**src/rtl/sccb_init_sequencer_if.sv**
```systemverilog
`default_nettype none
// ============================================================================
// Module   : sccb_init_sequencer_if
// Brief    : Init-ROM read port and SCCB byte-engine handshake bundle.
// Revision : 1.0 - initial release
// ============================================================================
interface sccb_init_sequencer_if #(
  parameter int ROM_AW = 8
);
  logic [ROM_AW-1:0] o_rom_addr;
  logic [23:0]       i_rom_data;
  logic [7:0]        o_tx_data;
  logic              o_tx_start;
  logic              o_tx_stop;
  logic              i_tx_ready;
  logic              i_ack;

  modport master (
    output o_rom_addr, o_tx_data, o_tx_start, o_tx_stop,
    input  i_rom_data, i_tx_ready, i_ack
  );

  modport slave (
    input  o_rom_addr, o_tx_data, o_tx_start, o_tx_stop,
    output i_rom_data, i_tx_ready, i_ack
  );
endinterface
`default_nettype wire

```
**src/rtl/sccb_init_sequencer.sv**
```systemverilog
`default_nettype none
// ============================================================================
// Module   : sccb_init_sequencer
// Brief    : Walks an OV5642 register-init ROM and feeds the SCCB byte engine.
// Revision : 1.0 - initial release
// ============================================================================
module sccb_init_sequencer #(
  parameter logic [7:0]  DEV_ID    = 8'h78,
  parameter int          ROM_AW    = 8,
  parameter int unsigned CLK_FREQ  = 100_000_000,
  parameter int unsigned MS_CYCLES = CLK_FREQ / 1000
) (
  input  wire logic              i_clk,
  input  wire logic              i_rst_n,
  input  wire logic              i_start,
  output logic                   o_busy,
  output logic                   o_done,
  output logic [ROM_AW-1:0]      o_entry_cnt,
  sccb_init_sequencer_if.master  bus
);

  typedef enum logic [3:0] {
    S_IDLE      = 4'd0,
    S_FETCH     = 4'd1,
    S_DECODE    = 4'd2,
    S_ARM       = 4'd3,
    S_XFER      = 4'd4,
    S_WAIT_IDLE = 4'd5,
    S_DELAY     = 4'd6,
    S_NEXT      = 4'd7,
    S_DONE      = 4'd8
  } state_t;

  state_t            state_q;
  logic              busy_q;
  logic              done_q;
  logic [ROM_AW-1:0] rom_addr_q;
  logic [7:0]        tx_data_q;
  logic              tx_start_q;
  logic              tx_stop_q;
  logic [ROM_AW-1:0] entry_cnt_q;
  logic [1:0]        idx_q;
  logic [31:0]       dly_q;
  logic [23:0]       entry_q;
  logic              skip_q;

  logic        w_is_end;
  logic        w_is_dly;
  logic [31:0] w_dly_cycles;
  logic [1:0]  w_next_idx;
  logic [7:0]  w_next_byte;

  assign w_is_end     = (bus.i_rom_data[23:8] == 16'hFFFF);
  assign w_is_dly     = (bus.i_rom_data[23:8] == 16'hFFFE);
  assign w_dly_cycles = {24'd0, bus.i_rom_data[7:0]} * MS_CYCLES;
  assign w_next_idx   = idx_q + 2'd1;

  always_comb begin
    w_next_byte = DEV_ID;
    case (w_next_idx)
      2'd0:    w_next_byte = DEV_ID;
      2'd1:    w_next_byte = entry_q[23:16];
      2'd2:    w_next_byte = entry_q[15:8];
      default: w_next_byte = entry_q[7:0];
    endcase
  end

  always_ff @(posedge i_clk or negedge i_rst_n) begin
    if (!i_rst_n) begin
      state_q     <= S_IDLE;
      busy_q      <= 1'b0;
      done_q      <= 1'b0;
      rom_addr_q  <= '0;
      tx_data_q   <= 8'd0;
      tx_start_q  <= 1'b0;
      tx_stop_q   <= 1'b0;
      entry_cnt_q <= '0;
      idx_q       <= 2'd0;
      dly_q       <= 32'd0;
      entry_q     <= 24'd0;
      skip_q      <= 1'b0;
    end else begin
      tx_start_q <= 1'b0;
      case (state_q)
        S_IDLE, S_DONE: begin
          if (i_start) begin
            state_q     <= S_FETCH;
            rom_addr_q  <= '0;
            entry_cnt_q <= '0;
            done_q      <= 1'b0;
            busy_q      <= 1'b1;
          end
        end
        S_FETCH: state_q <= S_DECODE;
        S_DECODE: begin
          entry_q <= bus.i_rom_data;
          if (w_is_end) begin
            state_q   <= S_DONE;
            done_q    <= 1'b1;
            busy_q    <= 1'b0;
            tx_stop_q <= 1'b0;
          end else if (w_is_dly) begin
            // A zero-length delay skips the DELAY state entirely.
            if (bus.i_rom_data[7:0] == 8'd0) begin
              state_q <= S_NEXT;
            end else begin
              dly_q   <= w_dly_cycles;
              state_q <= S_DELAY;
            end
          end else begin
            tx_data_q <= DEV_ID;
            idx_q     <= 2'd0;
            state_q   <= S_ARM;
          end
        end
        S_ARM: begin
          if (bus.i_tx_ready) begin
            tx_start_q <= 1'b1;
            state_q    <= S_XFER;
          end
        end
        S_XFER: begin
          if (bus.i_ack) begin
            if (idx_q == 2'd3) begin
              state_q     <= S_WAIT_IDLE;
              entry_cnt_q <= entry_cnt_q + ROM_AW'(1);
              tx_stop_q   <= 1'b0;
              skip_q      <= 1'b1;
            end else begin
              idx_q     <= w_next_idx;
              tx_data_q <= w_next_byte;
              tx_stop_q <= (w_next_idx == 2'd3);
            end
          end
        end
        S_WAIT_IDLE: begin
          // Engine still reports ready during the first cycle of its stop phase.
          skip_q <= 1'b0;
          if (!skip_q && bus.i_tx_ready) begin
            state_q <= S_NEXT;
          end
        end
        S_DELAY: begin
          if (dly_q <= 32'd1) begin
            dly_q   <= 32'd0;
            state_q <= S_NEXT;
          end else begin
            dly_q <= dly_q - 32'd1;
          end
        end
        S_NEXT: begin
          if (&rom_addr_q) begin
            state_q   <= S_DONE;
            done_q    <= 1'b1;
            busy_q    <= 1'b0;
            tx_stop_q <= 1'b0;
          end else begin
            rom_addr_q <= rom_addr_q + ROM_AW'(1);
            state_q    <= S_FETCH;
          end
        end
        default: state_q <= S_IDLE;
      endcase
    end
  end

  assign o_busy         = busy_q;
  assign o_done         = done_q;
  assign o_entry_cnt    = entry_cnt_q;
  assign bus.o_rom_addr = rom_addr_q;
  assign bus.o_tx_data  = tx_data_q;
  assign bus.o_tx_start = tx_start_q;
  assign bus.o_tx_stop  = tx_stop_q;

endmodule
`default_nettype wire
```
**src/flat_wrapper.sv**
```systemverilog
// flat-port wrapper written by rule: the top's interface ports become plain ports
module sccb_init_sequencer_flat 
#(
  parameter logic [7:0]  DEV_ID    = 8'h78,
  parameter int          ROM_AW    = 8,
  parameter int unsigned CLK_FREQ  = 100_000_000,
  parameter int unsigned MS_CYCLES = CLK_FREQ / 1000
)
  (i_clk, i_rst_n, i_start, o_busy, o_done, o_entry_cnt, bus_o_rom_addr, bus_o_tx_data, bus_o_tx_start, bus_o_tx_stop, bus_i_rom_data, bus_i_tx_ready, bus_i_ack);
  sccb_init_sequencer_if #(.ROM_AW(ROM_AW)) bus_i ();
  input  wire logic i_clk;
  input  wire logic i_rst_n;
  input  wire logic i_start;
  output logic o_busy;
  output logic o_done;
  output logic [ROM_AW-1:0] o_entry_cnt;
  output wire logic [$bits(bus_i.o_rom_addr)-1:0] bus_o_rom_addr;
  output wire logic [$bits(bus_i.o_tx_data)-1:0] bus_o_tx_data;
  output wire logic [$bits(bus_i.o_tx_start)-1:0] bus_o_tx_start;
  output wire logic [$bits(bus_i.o_tx_stop)-1:0] bus_o_tx_stop;
  input wire logic [$bits(bus_i.i_rom_data)-1:0] bus_i_rom_data;
  input wire logic [$bits(bus_i.i_tx_ready)-1:0] bus_i_tx_ready;
  input wire logic [$bits(bus_i.i_ack)-1:0] bus_i_ack;
  assign bus_o_rom_addr = bus_i.o_rom_addr;
  assign bus_o_tx_data = bus_i.o_tx_data;
  assign bus_o_tx_start = bus_i.o_tx_start;
  assign bus_o_tx_stop = bus_i.o_tx_stop;
  assign bus_i.i_rom_data = bus_i_rom_data;
  assign bus_i.i_tx_ready = bus_i_tx_ready;
  assign bus_i.i_ack = bus_i_ack;
  sccb_init_sequencer #(.DEV_ID(DEV_ID), .ROM_AW(ROM_AW), .CLK_FREQ(CLK_FREQ), .MS_CYCLES(MS_CYCLES)) u_core (.i_clk(i_clk), .i_rst_n(i_rst_n), .i_start(i_start), .o_busy(o_busy), .o_done(o_done), .o_entry_cnt(o_entry_cnt), .bus(bus_i));
endmodule
```
**config.mk**
```make
export PLATFORM = ihp-sg13g2
export DESIGN_NAME = sccb_init_sequencer_flat
export DESIGN_NICKNAME = d
export VERILOG_FILES = /design/src/rtl/sccb_init_sequencer_if.sv /design/src/rtl/sccb_init_sequencer.sv /design/src/flat_wrapper.sv
export SDC_FILE = /design/constraint.sdc
export NUM_CORES = 1
export LEC_CHECK = 0
export BUFFER_PORTS_ARGS = -buffer_cell sg13g2_buf_4
export CAP_MARGIN = 15
export CORE_MARGIN = 20
export CORE_UTILIZATION = 30
export DETAILED_ROUTE_END_ITERATION = 7
export GPL_ROUTABILITY_DRIVEN = 0
export SYNTH_ARGS = -nofsm -noshare
export SYNTH_HDL_FRONTEND = slang
export SYNTH_SLANG_ARGS = --single-unit
```
**constraint.sdc**
```tcl
create_clock -name i_clk -period 5.4 [get_ports i_clk]
set_clock_uncertainty 0.2 [all_clocks]
set_input_delay 0.27 -clock i_clk [delete_from_list [all_inputs] [get_ports i_clk]]
set_output_delay 0.27 -clock i_clk [all_outputs]
set_load 0.05 [all_outputs]
```
Yosys cells after proc, flatten, opt, wreduce, memory -nomap -nowiden
Index checks and enable logic that the tools add are counted.

operators by class
  add/subtract/negate cells = 4
  multipliers = 1
  order comparisons = 1
  eq/ne operators = 28
  mux-type cells = 49
  reduce and logical (&&, ||, !) cells = 22

operators by type and width
  cell                   count
  $mux 32                4
  $mux 8                 8
  $pmux 32 s2            1
  $pmux 8 s2             3
  $eq 16x16->1 const B   2
  $le 32x1->1 const B    1
  $mux 4                 8
  $pmux 4 s8             1
  $sub 32x1->32 const B  1
  $pmux 8 s3             1
  $mul 8x12->20 const B  1
  $add 8x1->8 const B    2
  $eq 4x3->1 const B     4
  $ne 2x2->1 const B     8
  $reduce_and 4->1       4
  $mux 1                 13
  $ne 2x1->1 const B     6
  $reduce_bool 2->1      5
  $pmux 1 s3             3
  $eq 4x2->1 const B     2
  $logic_not 8->1        1
  $mux 2                 4
  $reduce_and 8->1       1
  $eq 2x2->1 const B     3
  16 further kinds       18

word-level totals
  bits in registers = 91
  input port bits = 29
  output and inout bits = 28
  word-level logic and storage cells = 117

Depth between registers and ports, before layout
Gate-level depths: netlist (run 1).

  depth after elaboration = 6
  depth in mapped cells = 13
  mapped depth without buffers = 9

Worst setup path after synthesis (run 1)
No wires, ideal clock.

  kind = input port to flip-flop
  from = input bus_i_rom_data[5]
  to = register u_core.dly_q[22]
  setup time = 0.128 ns
  arrival time = 1.697 ns
  required time = 5.072 ns
  setup slack = 3.376 ns
  stages = 10
  path buffers = 2
  path through = buf_16 > buf_16 > xnor2_1 > a221oi_1 > nor4_2 > o21ai_1 > a21o_1 > a221oi_1 > mux2_1 > o21ai_1

between the ends
  longest elaborated chain between the ends = 5
  elaborated cells between the ends (all ways) = 8
  those cells by class = mul (1); eq/ne (1); mux (4); reduce/logical (2)

ends and longest elaborated chain
  item                  RTL line                    text
  start, declared       flat_wrapper.sv:21          input wire logic [$bits(bus_i.i_rom_data)-1:0] bus_i_rom_data;
  $mul 8x12->20         sccb_init_sequencer.sv:55   assign w_dly_cycles = {24'd0, bus.i_rom_data[7:0]} * MS_CYCLES;
  $mux 32               sccb_init_sequencer.sv:104  if (bus.i_rom_data[7:0] == 8'd0) begin
  $mux 32               sccb_init_sequencer.sv:102  end else if (w_is_dly) begin
  $mux 32               sccb_init_sequencer.sv:97   if (w_is_end) begin
  $pmux 32 s2           sccb_init_sequencer.sv:84   case (state_q)
  end signal, assigned  sccb_init_sequencer.sv:107  dly_q <= w_dly_cycles;
  end signal, assigned  sccb_init_sequencer.sv:148  dly_q <= dly_q - 32'd1;
  end, declared         sccb_init_sequencer.sv:43   logic [31:0] dly_q;

Parallel ways exist; a longest one is shown, timed or not. The select of a mux whose other input is x is not followed.
A chain may end at the register's enable or synchronous reset.

Worst setup path after layout (run 1)
  from = input bus_i_rom_data[23]
  to = register u_core.dly_q[19]

between the ends
  longest elaborated chain between the ends = 3
  elaborated cells between the ends (all ways) = 5
  those cells by class = eq/ne (4); reduce/logical (1)

ends and longest elaborated chain
  item                                                       RTL line
  $eq 16x16->1 (on tied branches)                            sccb_init_sequencer.sv:54, sccb_init_sequencer.sv:53
  $ne 2x1->1 (no source line) or $ne 2x2->1 (tied branches)  n/a
  $reduce_and 4->1 (no source line) *                        n/a

Every way passes the cells marked *; elsewhere a longest branch is shown, timed or not.

==> run metrics, run 1 <==
Layout area overhead 13.1%; Buffers on Ports between 50 and 60; drt first pass iters 5; LEAKAGE 1820 nW; Metal4 track demand over resource 0.000565; Synth top area share 0.340; post-route ant nets 0; Worst Path Arrival about 2.6 ns; first-pass GRT wire length 45.4 mm; Synth cell types 35; worst hold path class input pin to flop; final setup vio count 0; MaxCap Viol Count 0; diodes inserted 0; Post-synth top cells o21ai_1 (136), dfrbpq_1 (91), nor2_1 (89); worst-margin pin slew about 0.47 ns; CTS root buf buf_8; Critical Path Source Type input pin; R2R cell count 8; cts bufs inserted 17; clk slew on worst S/H paths 0.03 ns; clk buf depth 2; syn avg cell area ~14 µm²; Reg2Reg Launch Point u_core.dly_q[0]; critical path data required time around 5.4 ns; Metal3 usage 0.105; share of layout cells above drive strength 1 0.0758; setup_tns 0 ns; largest family of logic cells by synthesized area simple AND/OR/NAND/NOR gates; Slew HR 0.812; tap cells 0; Clk Latency, worst-skew pair 0.30 ns; status complete, but fails checks; DR vias/cell 6.78; Fin. Hold Viols 0; Hold Slack 0.0570 ns; top cells by area, synth dfrbpq_1 (34%), o21ai_1 (9.4%), mux2_1 (5.4%); cell row count 54; max-fanout violation count 1; Die X 249 µm; Ports 57; Ys Warns 1; Num Clock Sinks between 90 and 100; via count slightly above 7000; fin crit period 2.58 ns; failing checks fanout limit; Mapped Cells just under 1000; vias in the first global route 7257; total congestion overflow 0; CTS Hold Buffers Added 19; leading area contributor after synthesis dfrbpq_1; critical path class input pin to flop; Synth Cell Area 13100 µm²; Pwr Density 193 nW/µm²; worst-path maximum fanout 6; initial antenna violation count 0; final setup margin around 2.8 ns; XOR/XNOR Fraction of Synth Area 0.0553; Power Total 0.00286 W; Global Route Usage Sum 0.0609; reg2reg end u_core.dly_q[19]; post-synthesis mux area share 0.0539; Initial Utilization 0.308; Routed WL per cell around 27 µm; Metal2 usage 0.141; Compound-Gate Fraction of Synth Area 0.208; VDD IR max between 2000 and 2500 µV; number of cells on the worst hold path 4; Setup WS pre-CTS about 2.6 ns; internal reg-to-reg setup slack 3.29 ns; most common flop cell mapped by yosys dfrbpq_1; CP endpoint kind flop; total wire length between 20 and 30 mm; # nets final between 1000 and 1500; Post-CTS Setup Bufs 0; final clock period utilization by the worst path 0.477; simple-gate share of the synthesized area 0.263; pin count of the biggest net entering global routing 17; gr busiest metal Metal2; CORE AREA between 40000 and 50000 µm²; final core occ 0.348; # DRC 0; most frequent cell after synthesis o21ai_1; # H-tree levels 4; HP Start bus_i_ack; synthesized flop and latch total 91; Die ar. 62100 µm²; CTS resizes 0; Post-Syn Nets 991; unrepaired setup endpoints after global routing false; fmax between 300 and 400 MHz; hpwl dp 22.6 mm; worst hold endpoint u_core.bus.o_tx_stop; CTS tree built; sequential share of the synthesized area 0.340; Slew Viols, Final 0; Iteration-0 DRC Markers 470; Die Y roughly 250 µm
==> routing by layer <==
metal	share of wire	vias up	wire length, µm
Metal2	0.48	3357	13700
Metal1	-	3668	-
Metal4	0.037	6	1060
Metal3	0.48	209	13800
Metal5	0.0011	-	30
==> cell type report <==
class / instances / area (µm²)
flip-flops and latches: 91 / 4460
repair buffers: 170 / 1810
multi-input cells: 754 / 7620
inverters: 31 / 169
clock buffers: 17 / 749
clock inverters: 5 / 27.2
fillers: 2783 / 27800
==> worst max-delay path, stage by stage <==
cell and delay (ns):
dlygate4sd3_1 0.38, buf_4 0.11, nand4_1 0.09, nor4_1 0.43, nor2b_1 0.27, a21oi_1 0.12
nor3_2 0.18, buf_1 0.19, buf_1 0.18, o21ai_1 0.09, a221oi_1 0.17, o21ai_1 0.06
==> worst max-delay path by stage <==
stage          slack, ns          startpoint                to  cells after the start
5_1_grt             2.60  bus_i_rom_data[23]  u_core.dly_q[19]                     12
3_5_place_dp        2.62   bus_i_rom_data[0]  u_core.dly_q[22]                     13
3_3_place_gp        2.74   bus_i_rom_data[5]  u_core.dly_q[22]                     12
4_1_cts             2.79  bus_i_rom_data[23]  u_core.dly_q[19]                     12
6_report            2.82  bus_i_rom_data[23]  u_core.dly_q[19]                     12
2_1_floorplan       3.38   bus_i_rom_data[5]  u_core.dly_q[22]                     10
==> flip-flops by register name (all words and copies together), names as in the netlist <==
signal	count
u_core.o_entry_cnt	8
u_core.bus.o_tx_stop	1
u_core.dly_q	32
u_core.skip_q	1
u_core.entry_q	24
u_core.state_q	4
u_core.bus.o_rom_addr	8
u_core.bus.o_tx_start	1
u_core.idx_q	2
u_core.o_done	1
u_core.o_busy	1
u_core.bus.o_tx_data	8
==> where the power goes <==
group / internal (W) / switching, W
sequential: 0.00124 / 0.000109
combinational: 0.000352 / 0.000511
clock: 0.000446 / 0.000203
total: 0.00204 / 0.000824
==> placed cells by master, fill, tap and decap left out, types with 4 or more instances in the layout <==
cell,n
a21o_1,16
a21oi_1,48
a221oi_1,22
a22oi_1,50
and2_1,24
and3_1,8
and4_1,6
buf_1,95
buf_16,16
buf_4,56
dfrbpq_1,91
dlygate4sd3_1,19
inv_1,36
mux2_1,39
nand2_1,84
nand2b_1,21
nand3_1,46
nand3b_1,5
nand4_1,15
nor2_1,89
nor2b_1,34
nor3_1,19
nor4_1,15
o21ai_1,136
or2_1,14
or3_1,4
xnor2_1,36
xor2_1,14
==> metrics by stage <==
step | cells | instance area, µm²
6_report | 1068 | 14800
2_1_floorplan | 962 | 13100
3_3_place_gp | 1027 | 13700
3_5_place_dp | 1027 | 13700
4_1_cts | 1068 | 14800
5_1_grt | 1068 | 14800
==> cell families after synthesis <==
logic type      after synthesis
buf+inv                     117
compound gates              272
mux                          39
flops                        91
xor+xnor                     50
simple gates                393
(Power assumes the default switching activity.)
==> run 2: changes to the inputs <==
==> constraint.sdc (replaced) <==
create_clock -name i_clk -period 2.6 [get_ports i_clk]
set_clock_uncertainty 0.2 [all_clocks]
set_input_delay 0.13 -clock i_clk [delete_from_list [all_inputs] [get_ports i_clk]]
set_output_delay 0.13 -clock i_clk [all_outputs]
set_load 0.05 [all_outputs]
==> run 2 against run 1 <==
The flow still finishes with violations (fanout limit). Cell count is 2.0% higher. Utilization rose by 0.42 points. Total power increased by 110%. Clock power up 110%. Sequential share of layout area is 0.36 points lower. Register-to-register slack worse by 2.7 ns. Sequential power is 110% higher. Combinational power up 110%. First-iteration DRC count fell by 1.9%. Worst setup slack worse by 2.4 ns. Largest power group unchanged.
==> run metrics, run 2 (synthesized netlist as in run 1, its figures left out) <==
max reg flops 32 (unchanged); worst hold path class input pin to flop; DRT Metal2 WL 13.7 mm (about the same); tap cells 0 (unchanged); cell row count 54 (unchanged); Ports 57 (unchanged); Clock Power Share 0.226 (about the same); Pwr Density 397 nW/µm² (+110%); number of cells on the worst hold path 3 (-1); pin count of the biggest net entering global routing 17 (unchanged); Metal3 wire length 14.1 mm (+2.5%); Fin. Hold Viols 0 (unchanged); register share of total power 0.470 (about the same); Layout Cell Area excl Fill 15000 µm² (+1.2%); Layout area overhead 14.4%; LEAKAGE 1800 nW (-0.78%); Slowest cell on crit path dlygate4sd3_1; most frequent cells in the layout o21ai_1 (136), buf_1 (106), dfrbpq_1 (91); Routed WL per cell 26.5 µm (-0.86%); combinational share of power 0.304 (+0.002); CTS root buf buf_8; Die Y 249 µm (unchanged); failing checks fanout limit; Post-Place Cell Area 13900 µm² (+1.2%); R2R cell count 9 (+1); worst-path maximum fanout 8 (+2); # DRC 0 (unchanged); Clk Latency, worst-skew pair 0.29 ns (about the same); critical path class input pin to flop; DR WL Metal4 1.05 mm (-1.1%); internal cell power 0.00424 W (+110%); crit-path cells dlygate4sd3_1 -> buf_4 -> nand4_1 -> nor4_1 -> nor2b_1 -> a21oi_1 -> nor3_2 -> buf_1 -> buf_1 -> o21ai_1 -> a22oi_1 -> o21ai_1; final core occ 0.352 (+0.00417); max-fanout violation count 1 (unchanged); biggest cell delay along the critical path 0.37 ns (-0.06 ns); Global Route Usage Sum 0.0612 (+0.000295); Slew Viols, Final 0 (unchanged); cts bufs inserted 17 (unchanged); biggest regs u_core.dly_q: 32 flops, u_core.entry_q: 24 flops; # H-tree levels 4 (unchanged); clk buf depth 2 (unchanged); total wire length 28.9 mm (+1.1%); diodes inserted 0 (unchanged); commonest non-fill, non-tap cell in the layout o21ai_1; worst-margin pin slew 0.394 ns (-0.0781 ns); Slew HR 0.843 (+0.0311); final clock period utilization by the worst path 0.847; sw power 0.00172 W (+110%); final setup vio count 0 (unchanged); vias in the first global route 7303 (+0.63%); VDD IR max 5910 µV (+190%); MaxCap Viol Count 0 (unchanged); post-route ant nets 0 (unchanged); Num Clock Sinks 91 (unchanged); Critical Path Source Type input pin; clk slew on worst S/H paths 0.03 ns (about the same); Worst Path Arrival 2.17 ns (-0.38 ns); unrepaired setup endpoints after global routing false; DR vias/cell 6.76 (-0.33%); Initial Utilization 0.308 (unchanged); Post-CTS Setup Bufs 0 (unchanged); status complete, but fails checks; first-pass GRT wire length 45.5 mm (+0.11%); fmax between 400 and 500 MHz; Die ar. 62100 µm² (unchanged); Power Total 0.00597 W (+110%); share of layout cells above drive strength 1 0.0826 (+0.00680); CTS tree built; Die X 249 µm (unchanged); Sw Ratio 0.289 (+0.000941); drt first pass iters 5 (unchanged); setup_tns 0 ns (unchanged); Iteration-0 DRC Markers 461 (-1.9%); Placed Cells 1047 (+1.9%); fin crit period ~2.2 ns; via count 7358 (+1.6%); Non-Filler Instances 1089 (+2.0%); initial antenna violation count 0 (unchanged); total congestion overflow 0 (unchanged); hpwl dp 22.5 mm (-0.61%); # nets final 1115 (+1.9%); CP endpoint kind flop; critical path data required time 2.57 ns (-2.80 ns); Buffers on Ports 56 (unchanged); CORE AREA 42600 µm² (unchanged); Reg with most FFs u_core.dly_q; CTS resizes 0 (unchanged)
## run 2: stage by stage
stage	hold slack, ns	setup WS, ns
global route	0.0436	0.188
CTS	0.0231	0.415
detailed placement	0.0744	0.228
floorplan	0.0270	0.588
finish	0.0474	0.399
global placement	0.0732	0.278
## run 2: repair_timing
| item | 4_1_cts | 5_1_grt |
|---|---|---|
| hold buffers | 20 | 0 |
| endpoints found under the setup margin | 0 | 0 |
| endpoints found under the hold margin | 44 | 0 |
## run 2: final timing paths
| path | slack, ns | startpoint | to |
|---|---|---|---|
| max | 0.40 | bus_i_rom_data[12] | u_core.dly_q[13] |
| min | 0.05 | bus_i_rom_data[5] | u_core.entry_q[5] |
| max reg2reg | 0.55 | u_core.dly_q[0] | u_core.dly_q[19] |
| min reg2reg | 0.08 | u_core.dly_q[31] | u_core.dly_q[31] |
| max in group asynchronous | 1.27 | i_rst_n | u_core.dly_q[31] |
| min in group asynchronous | 0.21 | i_rst_n | u_core.o_entry_cnt[4] |
## run 2: layout make-up
| type | count | area [µm²] |
|---|---|---|
| Clock buffer | 17 | 749 |
| Clock inverter | 5 | 27.2 |
| Fill cell | 2786 | 27600 |
| Inverter | 31 | 169 |
| Multi-Input combinational cell | 754 | 7620 |
| Sequential cell | 91 | 4460 |
| Timing Repair Buffer | 191 | 1990 |
## run 2: power by group through the flow
stage	clock network, W	registers [W]	logic, W
6_report	0.00135	0.00281	0.00181
5_1_grt	0.00141	0.00285	0.00200
4_1_cts	0.00137	0.00281	0.00180
3_5_place_dp	0	0.00282	0.00178
3_3_place_gp	0	0.00282	0.00175
2_1_floorplan	0	0.00288	0.00122
## run 2: layer usage
metal   vias to the layer above  share of wire  global-route usage
Metal1                     3712              -                   -
Metal4                        2          0.036            0.000848
Metal3                      198           0.49               0.106
Metal5                        -       0.000069                   0
Metal2                     3446           0.47               0.141
## run 2: worst max-delay path: cells and delay by family
family | cells | cell delay (ns)
AOI/OAI and AO/OA | 4 | 0.34
and+or+nand+nor | 4 | 0.88
buffers and inverters | 4 | 0.82
